File: config.mk
export PLATFORM = ihp-sg13g2
export DESIGN_NAME = intersection_ctrl
export DESIGN_NICKNAME = d
export VERILOG_FILES = /design/src/rtl/intersection_ctrl.sv
export SDC_FILE = /design/constraint.sdc
export NUM_CORES = 1
export LEC_CHECK = 0
export CORE_AREA = 22 22 85 88
export CTS_CLUSTER_DIAMETER = 40
export DETAILED_ROUTE_END_ITERATION = 7
export DIE_AREA = 0 0 107 110
export DONT_BUFFER_PORTS = 1
export REMOVE_ABC_BUFFERS = 1
export SYNTH_ARGS = -nofsm -noshare
export SYNTH_HDL_FRONTEND = slang
export SYNTH_SLANG_ARGS = --single-unit
File: constraint.sdc
create_clock -name clk -period 2.7 [get_ports clk]
set_clock_uncertainty 0.15 [all_clocks]
set_input_delay 0.27 -clock clk [delete_from_list [all_inputs] [get_ports clk]]
set_output_delay 0.27 -clock clk [all_outputs]
set_load 0.01 [all_outputs]
File: src/rtl/intersection_ctrl.sv
// ---------------------------------------------------------------------------
// intersection_ctrl
//   Two-approach (NS/EW) intersection sequencer. The NS green is actuated:
//   it holds between a minimum and maximum time and is cut short once EW
//   demand or a pending pedestrian request exists. Pedestrian requests are
//   latched and served in an extended all-red walk phase.
//
//   Optional feature: define EMERG_PREEMPT_EN to add the emerg input and the
//   PRE (emergency all-red hold) state. Without it PRE is unreachable.
//
// Ports
//   clk       in   clock
//   reset     in   asynchronous active-high reset
//   ped_req   in   pedestrian request (level or pulse, sampled every clk)
//   ew_car    in   EW vehicle detector (level)
//   emerg     in   emergency preempt (level, EMERG_PREEMPT_EN only)
//   ns_light  out  NS head {red,yellow,green}
//   ew_light  out  EW head {red,yellow,green}
//   ped_walk  out  walk indication
//   phase     out  current state code
// ---------------------------------------------------------------------------
module intersection_ctrl #(
   parameter int TW         = 8,
   parameter int RED_CLR_T  = 2,
   parameter int NS_MIN_T   = 10,
   parameter int NS_MAX_T   = 30,
   parameter int EW_GREEN_T = 10,
   parameter int YELLOW_T   = 5,
   parameter int WALK_T     = 8
) (
   input  logic       clk,
   input  logic       reset,
   input  logic       ped_req,
   input  logic       ew_car,
`ifdef EMERG_PREEMPT_EN
   input  logic       emerg,
`endif
   output logic [2:0] ns_light,
   output logic [2:0] ew_light,
   output logic       ped_walk,
   output logic [2:0] phase
);

   typedef enum logic [2:0] {
      ARA = 3'd0, NSG = 3'd1, NSY = 3'd2, ARB = 3'd3,
      EWG = 3'd4, EWY = 3'd5, PRE = 3'd6
   } state_t;

   // Terminal counts: a state of duration D exits when cnt == D-1.
   localparam logic [TW-1:0] RED_END    = TW'(RED_CLR_T - 1);
   localparam logic [TW-1:0] WALK_END   = TW'(WALK_T - 1);
   localparam logic [TW-1:0] NS_MIN_END = TW'(NS_MIN_T - 1);
   localparam logic [TW-1:0] NS_MAX_END = TW'(NS_MAX_T - 1);
   localparam logic [TW-1:0] EWG_END    = TW'(EW_GREEN_T - 1);
   localparam logic [TW-1:0] YEL_END    = TW'(YELLOW_T - 1);

   localparam logic [2:0] L_RED = 3'b100;
   localparam logic [2:0] L_YEL = 3'b010;
   localparam logic [2:0] L_GRN = 3'b001;

   state_t          state_q, state_d;
   logic [TW-1:0]   cnt_q;
   logic [TW-1:0]   clr_end_s;
   logic            walk_q, walk_d;
   logic            ped_pend_q, ped_pend_d;
   logic            preempt_q, preempt_d;
   logic            emerg_s;
   logic [2:0]      ns_light_q, ew_light_q;

`ifdef EMERG_PREEMPT_EN
   assign emerg_s = emerg;
`else
   assign emerg_s = 1'b0;
`endif

   // Head decode {ns,ew}; anything other than a green/yellow state is all-red,
   // so two greens can never be shown together.
   function automatic logic [5:0] light_decode(input state_t s);
      case (s)
         NSG:     light_decode = {L_GRN, L_RED};
         NSY:     light_decode = {L_YEL, L_RED};
         EWG:     light_decode = {L_RED, L_GRN};
         EWY:     light_decode = {L_RED, L_YEL};
         default: light_decode = {L_RED, L_RED};
      endcase
   endfunction

   // Next-state, pedestrian latch, walk flag and preempt memory.
   always_comb begin
      state_d   = state_q;
      preempt_d = preempt_q;
      clr_end_s = walk_q ? WALK_END : RED_END;
      if (ped_req && !walk_q) begin
         ped_pend_d = 1'b1;
      end else begin
         ped_pend_d = ped_pend_q;
      end

      case (state_q)
         ARA: begin
            if (emerg_s) begin
               state_d    = PRE;
               ped_pend_d = ped_pend_d | walk_q;   // aborted walk is re-requested
            end else if (cnt_q == clr_end_s) begin
               state_d = NSG;
            end else begin
               state_d = ARA;
            end
         end
         NSG: begin
            if (emerg_s) begin
               state_d   = NSY;
               preempt_d = 1'b1;
            end else if ((cnt_q == NS_MAX_END) ||
                         ((cnt_q >= NS_MIN_END) && (ew_car || ped_pend_q))) begin
               state_d = NSY;
            end else begin
               state_d = NSG;
            end
         end
         NSY: begin
            preempt_d = preempt_q | emerg_s;
            if (cnt_q == YEL_END) begin
               state_d = (preempt_q || emerg_s) ? PRE : ARB;
            end else begin
               state_d = NSY;
            end
         end
         ARB: begin
            if (emerg_s) begin
               state_d    = PRE;
               ped_pend_d = ped_pend_d | walk_q;
            end else if (cnt_q == clr_end_s) begin
               state_d = EWG;
            end else begin
               state_d = ARB;
            end
         end
         EWG: begin
            if (emerg_s) begin
               state_d   = EWY;
               preempt_d = 1'b1;
            end else if (cnt_q == EWG_END) begin
               state_d = EWY;
            end else begin
               state_d = EWG;
            end
         end
         EWY: begin
            preempt_d = preempt_q | emerg_s;
            if (cnt_q == YEL_END) begin
               state_d = (preempt_q || emerg_s) ? PRE : ARA;
            end else begin
               state_d = EWY;
            end
         end
`ifdef EMERG_PREEMPT_EN
         PRE: begin
            if (emerg_s) begin
               state_d = PRE;
            end else begin
               state_d = ARA;
            end
         end
`endif
         default: state_d = ARA;   // illegal code recovers to all-red
      endcase

      // Entering an all-red phase with a pending request turns it into a walk.
      if (state_d != state_q) begin
         if ((state_d == ARA) || (state_d == ARB)) begin
            walk_d     = ped_pend_d;
            ped_pend_d = 1'b0;
         end else begin
            walk_d = 1'b0;
         end
      end else begin
         walk_d = walk_q;
      end

      if (state_d == PRE) begin
         preempt_d = 1'b0;
      end else begin
         preempt_d = preempt_d;
      end
   end

   // State, elapsed counter and registered head outputs.
   always_ff @(posedge clk or posedge reset) begin
      if (reset) begin
         state_q    <= ARA;
         cnt_q      <= '0;
         walk_q     <= 1'b0;
         ped_pend_q <= 1'b0;
         preempt_q  <= 1'b0;
         ns_light_q <= L_RED;
         ew_light_q <= L_RED;
      end else begin
         state_q    <= state_d;
         cnt_q      <= (state_d != state_q) ? '0 : cnt_q + TW'(1);
         walk_q     <= walk_d;
         ped_pend_q <= ped_pend_d;
         preempt_q  <= preempt_d;
         {ns_light_q, ew_light_q} <= light_decode(state_d);
      end
   end

   assign ns_light = ns_light_q;
   assign ew_light = ew_light_q;
   assign ped_walk = walk_q;
   assign phase    = state_q;

endmodule

==> results of run 1 <==
[cells in the final DEF (no fill, tap or decap)]
cell type and count:
dfrbpq_1 19, nor2_1 15, a21oi_1 11, inv_1 9, buf_1 7, nand3_1 5, nand4_1 5, nand2_1 5
a22oi_1 5, buf_2 5, nor2b_1 4, xor2_1 4, nor4_1 3, nor3_1 3, o21ai_1 3, or4_1 3
xnor2_1 3, and2_1 2, or2_1 2, nand2b_1 2, or3_1 1, or3_2 1, nand3b_1 1, and4_1 1
a221oi_1 1, mux2_1 1
[Yosys cell counts]
cell type / number / area, um2
a221oi_1: 1 / 14.52
nand3b_1: 1 / 12.70
nand4_1: 5 / 54.43
or2_1: 2 / 18.14
nand2b_1: 2 / 18.14
a22oi_1: 5 / 54.24
o21ai_1: 3 / 27.22
buf_4: 3 / 43.55
mux2_1: 1 / 18.14
dfrbpq_1: 19 / 930.8
or3_1: 1 / 12.70
and2_1: 2 / 18.14
nor2_1: 15 / 108.9
xnor2_1: 3 / 43.55
and4_1: 1 / 14.52
xor2_1: 4 / 58.06
or3_2: 1 / 14.52
buf_2: 1 / 9.072
buf_8: 1 / 23.59
nand3_1: 5 / 45.36
nand2_1: 5 / 36.29
nor2b_1: 4 / 36.29
a21oi_1: 11 / 99.79
or4_1: 3 / 43.55
inv_1: 8 / 43.55
nor3_1: 3 / 27.22
nor4_1: 3 / 32.66
[routing by layer]
metal	up-vias	track usage (%)	part of all wire, %
Metal1	428	-	-
Metal2	361	9.436	53
Metal3	16	6.115	45
Metal4	0	0	2.2
Metal5	-	0	0
[metrics by stage]
step                      instances  setup slack, ns
after floorplan                 108            1.070
after global placement          115           0.9971
after detailed placement        115           0.9582
after CTS                       121           0.9264
after global routing            121           0.8110
final                           121           0.9519
[power by group through the flow]
stage / logic [mW] / clock network, mW / registers (mW)
6_report: 0.262 / 0.0943 / 0.545
3_3_place_gp: 0.257 / 0 / 0.552
2_1_floorplan: 0.189 / 0 / 0.548
3_5_place_dp: 0.258 / 0 / 0.555
5_1_grt: 0.301 / 0.109 / 0.555
4_1_cts: 0.262 / 0.0973 / 0.548
[final timing paths]
kind                                 start          to  slack (ns)  cells after the start
max in group asynchronous            reset    cnt_q[5]        1.94                      2
min in group asynchronous            reset    cnt_q[7]        0.16                      1
worst min register to register  ped_pend_q  ped_pend_q        0.21                      2
worst max register to register    cnt_q[5]    cnt_q[4]        0.95                      7
worst max-delay path              cnt_q[5]    cnt_q[4]        0.95                      7
worst min-delay path               ped_req  ped_pend_q        0.09                      2
[cell type report]
type / count / area share, %
clock buffer: 5 / 2.406
clock inverter: 1 / 0.2887
timing repair buffer: 7 / 2.695
inverter: 8 / 2.310
sequential: 19 / 49.37
multi-input combinational: 81 / 42.93
[cells by family after synthesis]
group	after synthesis	synth area share [%]
XOR/XNOR	7	5.464
AND/OR/NAND/NOR	53	26.54
flip-flops	19	50.05
AO/OA/AOI/OAI	20	10.53
buffers and inverters	13	6.440
multiplexers	1	0.9757
[state kept, by name, indices dropped and copies added (netlist names)]
| name | flops |
|---|---|
| ew_light | 3 |
| phase | 3 |
| ped_pend_q | 1 |
| ns_light | 3 |
| cnt_q | 8 |
| ped_walk | 1 |
[worst max-delay path, stage by stage, from the launching register on]
cell      delay (ns)
dfrbpq_1        0.23
or4_1           0.26
or4_1           0.21
a22oi_1         0.20
and4_1          0.21
a22oi_1         0.10
buf_1           0.17
nor2_1          0.09
==> qor.csv, run 1 <==
stage;metric;value;unit
sta;max_slew_margin;84.21;%
final_layout;drive_gt1_share;4.959;%
final_layout;antenna_cells;0;
final_layout;multi_input_area;809.2;um2
drt;drtIter0Drc;87;
synth;netlist_instances;113;
floorplanning;fp-row-count;17;
final_layout;utilization;46.65;%
power;p_int;0.6342;mW
floorplanning;die_x;107;um
final_layout;regArea;930.8;um2
place;hpwl;2.163;mm
drt;wire_per_inst;23.47;um
run;cap_violations;0;
clock_tree;root_buffer;buf_2;
floorplanning;tap_cells;0;
final_layout;area_delta_synth_final;1.366;%
power;cellPowerDensity;478.4;nW/um2
synth;syn_avg_cell_area;16.46;um2
clock_tree;clock-sinks;19;
global_route;grt_pass1_wl;4.795;mm
setup_path;critPathArrivalTime;1.67;ns
drt;wl_metal4;63;um
clock_tree;clkLatencyLatePin;0.19;ns
power;vdd_drop_max;5.852;mV
power;comb_power_share;29.1;%
status;outcome;complete, no violations;
drt;vias;805;
sta;clock.fmax;0.5720;GHz
global_route;grt_pass1_vias;810;
synth;synth_cell_types;27;
synth;yosysSeqAreaShare;50.05;%
floorplanning;io_pins;14;
place;io_buffers;0;
sta;rsz0062_at_grt;false;
power;switching_share;29.66;%
clock_tree;postCtsSetupRepairBufs;0;
clock_tree;clk_path_buf_depth;2;
hold_path;min_path_type;input port to flop;
place;dpl_cell_area;1834;um2
synth;netlist_area;1860;um2
drt;postRouteWirelength;2.840;mm
synth;ys_ff_latch;19;
sta;worst_hold_slack;0.09457;ns
final_layout;final_net_count;126;
power;switching_power;0.2675;mW
drt;postRouteAntennaNets;0;
floorplanning;dieHeight;110;um
clock_tree;cts_buffers;5;
floorplanning;fp.coreArea;4041;um2
global_route;antenna_found_initial;0;
sta;setup_viol;0;
sta;hold_viol;0;
drt;drc;0;
sta;fanout_violations;0;
drt;firstDrtPassIters;4;
final_layout;fillers;258;
setup_path;path_class;flop to flop;
sta;min_period;1.748;ns
sta;timing.final.crit_share;64.75;%
sta;setup-tns-final;0;ns
drt;wl_metal3;1.265;mm
sta;worstMarginPinSlew;0.3960;ns
floorplanning;dieArea;11770;um2
global_route;grt_max_degree;9;
global_route;track_usage;3.801;%
sta;maxSlewViolCount;0;
place;place.gp.congestion;0.4641;
setup_path;required;2.62;ns
power;p_total;0.9018;mW
clock_tree;clkTransAtPathRegs;0.06;ns
power;p_seq_share;60.5;%
clock_tree;post_cts_resized;0;
synth;yosysWarnings;1;
drt;post_drt_via_cell_ratio;6.653;
power;p_leak;137.4;nW
setup_path;start_kind;flop;
power;clockPowerShare;10.5;%
setup_path;crit_path_end_kind;flop;
global_route;overflow;0;
setup_path;worst-path-max-fanout;8;
clock_tree;cts_tree;done;
drt;drt-metal2-wl;1.512;mm
floorplanning;initial_core_util;46.03;%
final_layout;fin_area;1885;um2
clock_tree;cts_htree_levels;2;
clock_tree;postCtsHoldBufs;0;
No activity file was read; power rests on OpenSTA's default activity.
==> inputs of run 2 (changes only) <==
Settings changed: PLACE_DENSITY set to 0.67.
Clock period 2.7 ns to 1.46 ns, I/O delays scaled along.
==> run 2 against run 1 <==
Compared with the run above:
- the run now ends with setup timing unresolved
- first-iteration DRC count fell by 33%
- flip-flop and latch count is the same
- wire length up 23%
- utilization rose by 9.6 points
- sequential power up 80%
- global-route usage grew 0.32 points
- clock power is 86% higher
- sequential share of layout area shrank 8.1 points
- largest power group unchanged
==> qor.csv, run 2 (synthesis gave the netlist of run 1 again) <==
stage;metric;value;unit
setup_path;required;1.39;ns
final_layout;regMostFlops;cnt_q;
clock_tree;clkTransAtPathRegs;0.06;ns
place;dp_cells;136;
sta;fanout_violations;0;
setup_path;start_kind;flop;
floorplanning;dieArea;11770;um2
global_route;antenna_found_initial;0;
sta;timing.final.crit_share;105.4;%
place;hpwl;2.440;mm
drt;drtIter0Drc;58;
global_route;grt_pass1_wl;5.162;mm
clock_tree;cts_tree;done;
hold_path;min_path_type;input port to async pin;
floorplanning;dieHeight;110;um
final_layout;most-common-layout-cells;buf_1, dfrbpq_1, buf_2;
status;failed_checks;setup timing;
run;cap_violations;0;
power;p_leak;119.3;nW
setup_path;crit_path_end_kind;flop;
setup_path;path_class;flop to flop;
drt;postRouteWirelength;3.490;mm
global_route;overflow;0;
clock_tree;clock-sinks;19;
sta;clock.fmax;0.6498;GHz
final_layout;drive_gt1_share;20.89;%
status;outcome;finished with violations;
drt;vias;940;
floorplanning;fp.coreArea;4041;um2
drt;wire_per_inst;22.09;um
drt;drc;0;
final_layout;layout_commonest_cell;buf_1;
setup_path;crit_top_cell;buf_1;
setup_path;worst-path-max-fanout;3;
sta;max_slew_margin;91.07;%
setup_path;critPathArrivalTime;1.47;ns
floorplanning;fp-row-count;17;
final_layout;area_delta_synth_final;22.15;%
floorplanning;initial_core_util;46.03;%
global_route;track_usage;4.124;%
final_layout;stdcell_count;158;
clock_tree;cts_htree_levels;2;
setup_path;cp_cell_sequence;or4_1 > or4_1 > buf_1 > buf_1 > nor2_2 > o21ai_1 > a22oi_1 > buf_1 > mux2_1;
sta;min_period;1.539;ns
sta;rsz0062_at_grt;true;
clock_tree;cts_buffers;5;
power;vdd_drop_max;8.594;mV
setup_path;critPathMaxStageDelay;0.22;ns
place;io_buffers;0;
setup_path;critical-path-slowest-cell;or4_1;
place;place.gp.congestion;0.4636;
floorplanning;die_x;107;um
final_layout;antenna_cells;0;
floorplanning;tap_cells;0;
final_layout;largest_reg_flops;8;
power;cellPowerDensity;835.4;nW/um2
drt;post_drt_via_cell_ratio;5.949;
global_route;grt_max_degree;9;
sta;fin_ws;-0.07904;ns
sta;maxSlewViolCount;0;
sta;hold_viol;0;
final_layout;final_net_count;163;
drt;firstDrtPassIters;4;
floorplanning;io_pins;14;
drt;postRouteAntennaNets;0;
sta;worstMarginPinSlew;0.2240;ns
sta;setup-tns-final;-0.6334;ns
clock_tree;root_buffer;buf_2;
sta;setup_viol;10;
global_route;grt_pass1_vias;885;
clock_tree;clkLatencyLatePin;0.20;ns
clock_tree;clk_path_buf_depth;2;
-- run 2: cell types whose count changed in the layout (fill, tap and decap cells not counted), moves of 2 or more --
cell	previous run	this run
a21oi_1	11	8
a21oi_2	0	3
nor4_2	0	2
dfrbpq_2	0	4
buf_2	5	12
nor2_2	0	9
nor4_1	3	1
buf_1	7	35
nor2_1	15	6
dfrbpq_1	19	15
-- run 2: metrics by stage --
step / worst slack (ns) / util [%] / cell area [um2] / hold slack [ns] / total power [mW]
finish: -0.07904 / 56.22 / 2272 / 0.04359 / 1.898
global route: -0.1663 / 56.22 / 2272 / 0.04113 / 2.019
CTS: -0.04871 / 51.91 / 2097 / 0.05166 / 1.769
detailed placement: -0.09578 / 49.35 / 1994 / 0.1643 / 1.570
global placement: -0.03724 / 49.35 / 1994 / 0.1605 / 1.561
floorplan: -0.1701 / - / 1784 / 0.1427 / 1.363
-- run 2: repair_timing --
item / in CTS / in global routing
pin swaps: 9 / 14
endpoints found under the hold margin: 1 / 0
gates resized for setup: 5 / 19
hold buffers: 1 / 0
setup buffers: 4 / 14
endpoints found under the setup margin: 10 / 13
-- run 2: final cells by class --
class,instances,area (um2)
multi-input combinational,81,881.8
timing repair buffer,44,357.4
sequential,19,938.0
fill,234,1769
clock buffer,5,45.36
inverter,8,43.55
clock inverter,1,5.443
-- run 2: worst paths after layout --
| path | startpoint | endpoint | slack, ns | depth (start not counted) |
|---|---|---|---|---|
| max in group asynchronous | reset | ped_pend_q | 0.82 | 2 |
| worst max-delay path | cnt_q[7] | ped_walk | -0.08 | 9 |
| worst max register to register | cnt_q[7] | ped_walk | -0.08 | 9 |
| worst min register to register | ped_pend_q | ped_pend_q | 0.21 | 2 |
| min in group clk | ew_car | ns_light[0] | 0.10 | 4 |
| worst min-delay path | reset | cnt_q[7] | 0.04 | 1 |
-- run 2: worst max-delay path, delay by kind of cell, from the launching register on --
kind | cells | cell delay [ns]
simple gates | 3 | 0.45
mux | 1 | 0.16
buf+inv | 3 | 0.25
flops | 1 | 0.20
compound gates | 2 | 0.23
-- run 2: power by group --
| group | total (mW) | internal (mW) | switching (mW) |
|---|---|---|---|
| Clock | 0.175 | 0.0699 | 0.105 |
| Sequential | 0.979 | 0.907 | 0.0719 |
| Combinational | 0.743 | 0.334 | 0.409 |
| Total | 1.90 | 1.31 | 0.587 |
-- run 2: layer usage --
| metal | wire length (um) | vias up | global-route usage [%] |
|---|---|---|---|
| Metal5 | 0 | - | 0 |
| Metal4 | 88 | 0 | 0 |
| Metal3 | 1330 | 19 | 5.860 |
| Metal2 | 2070 | 420 | 11.23 |
| Metal1 | - | 501 | - |
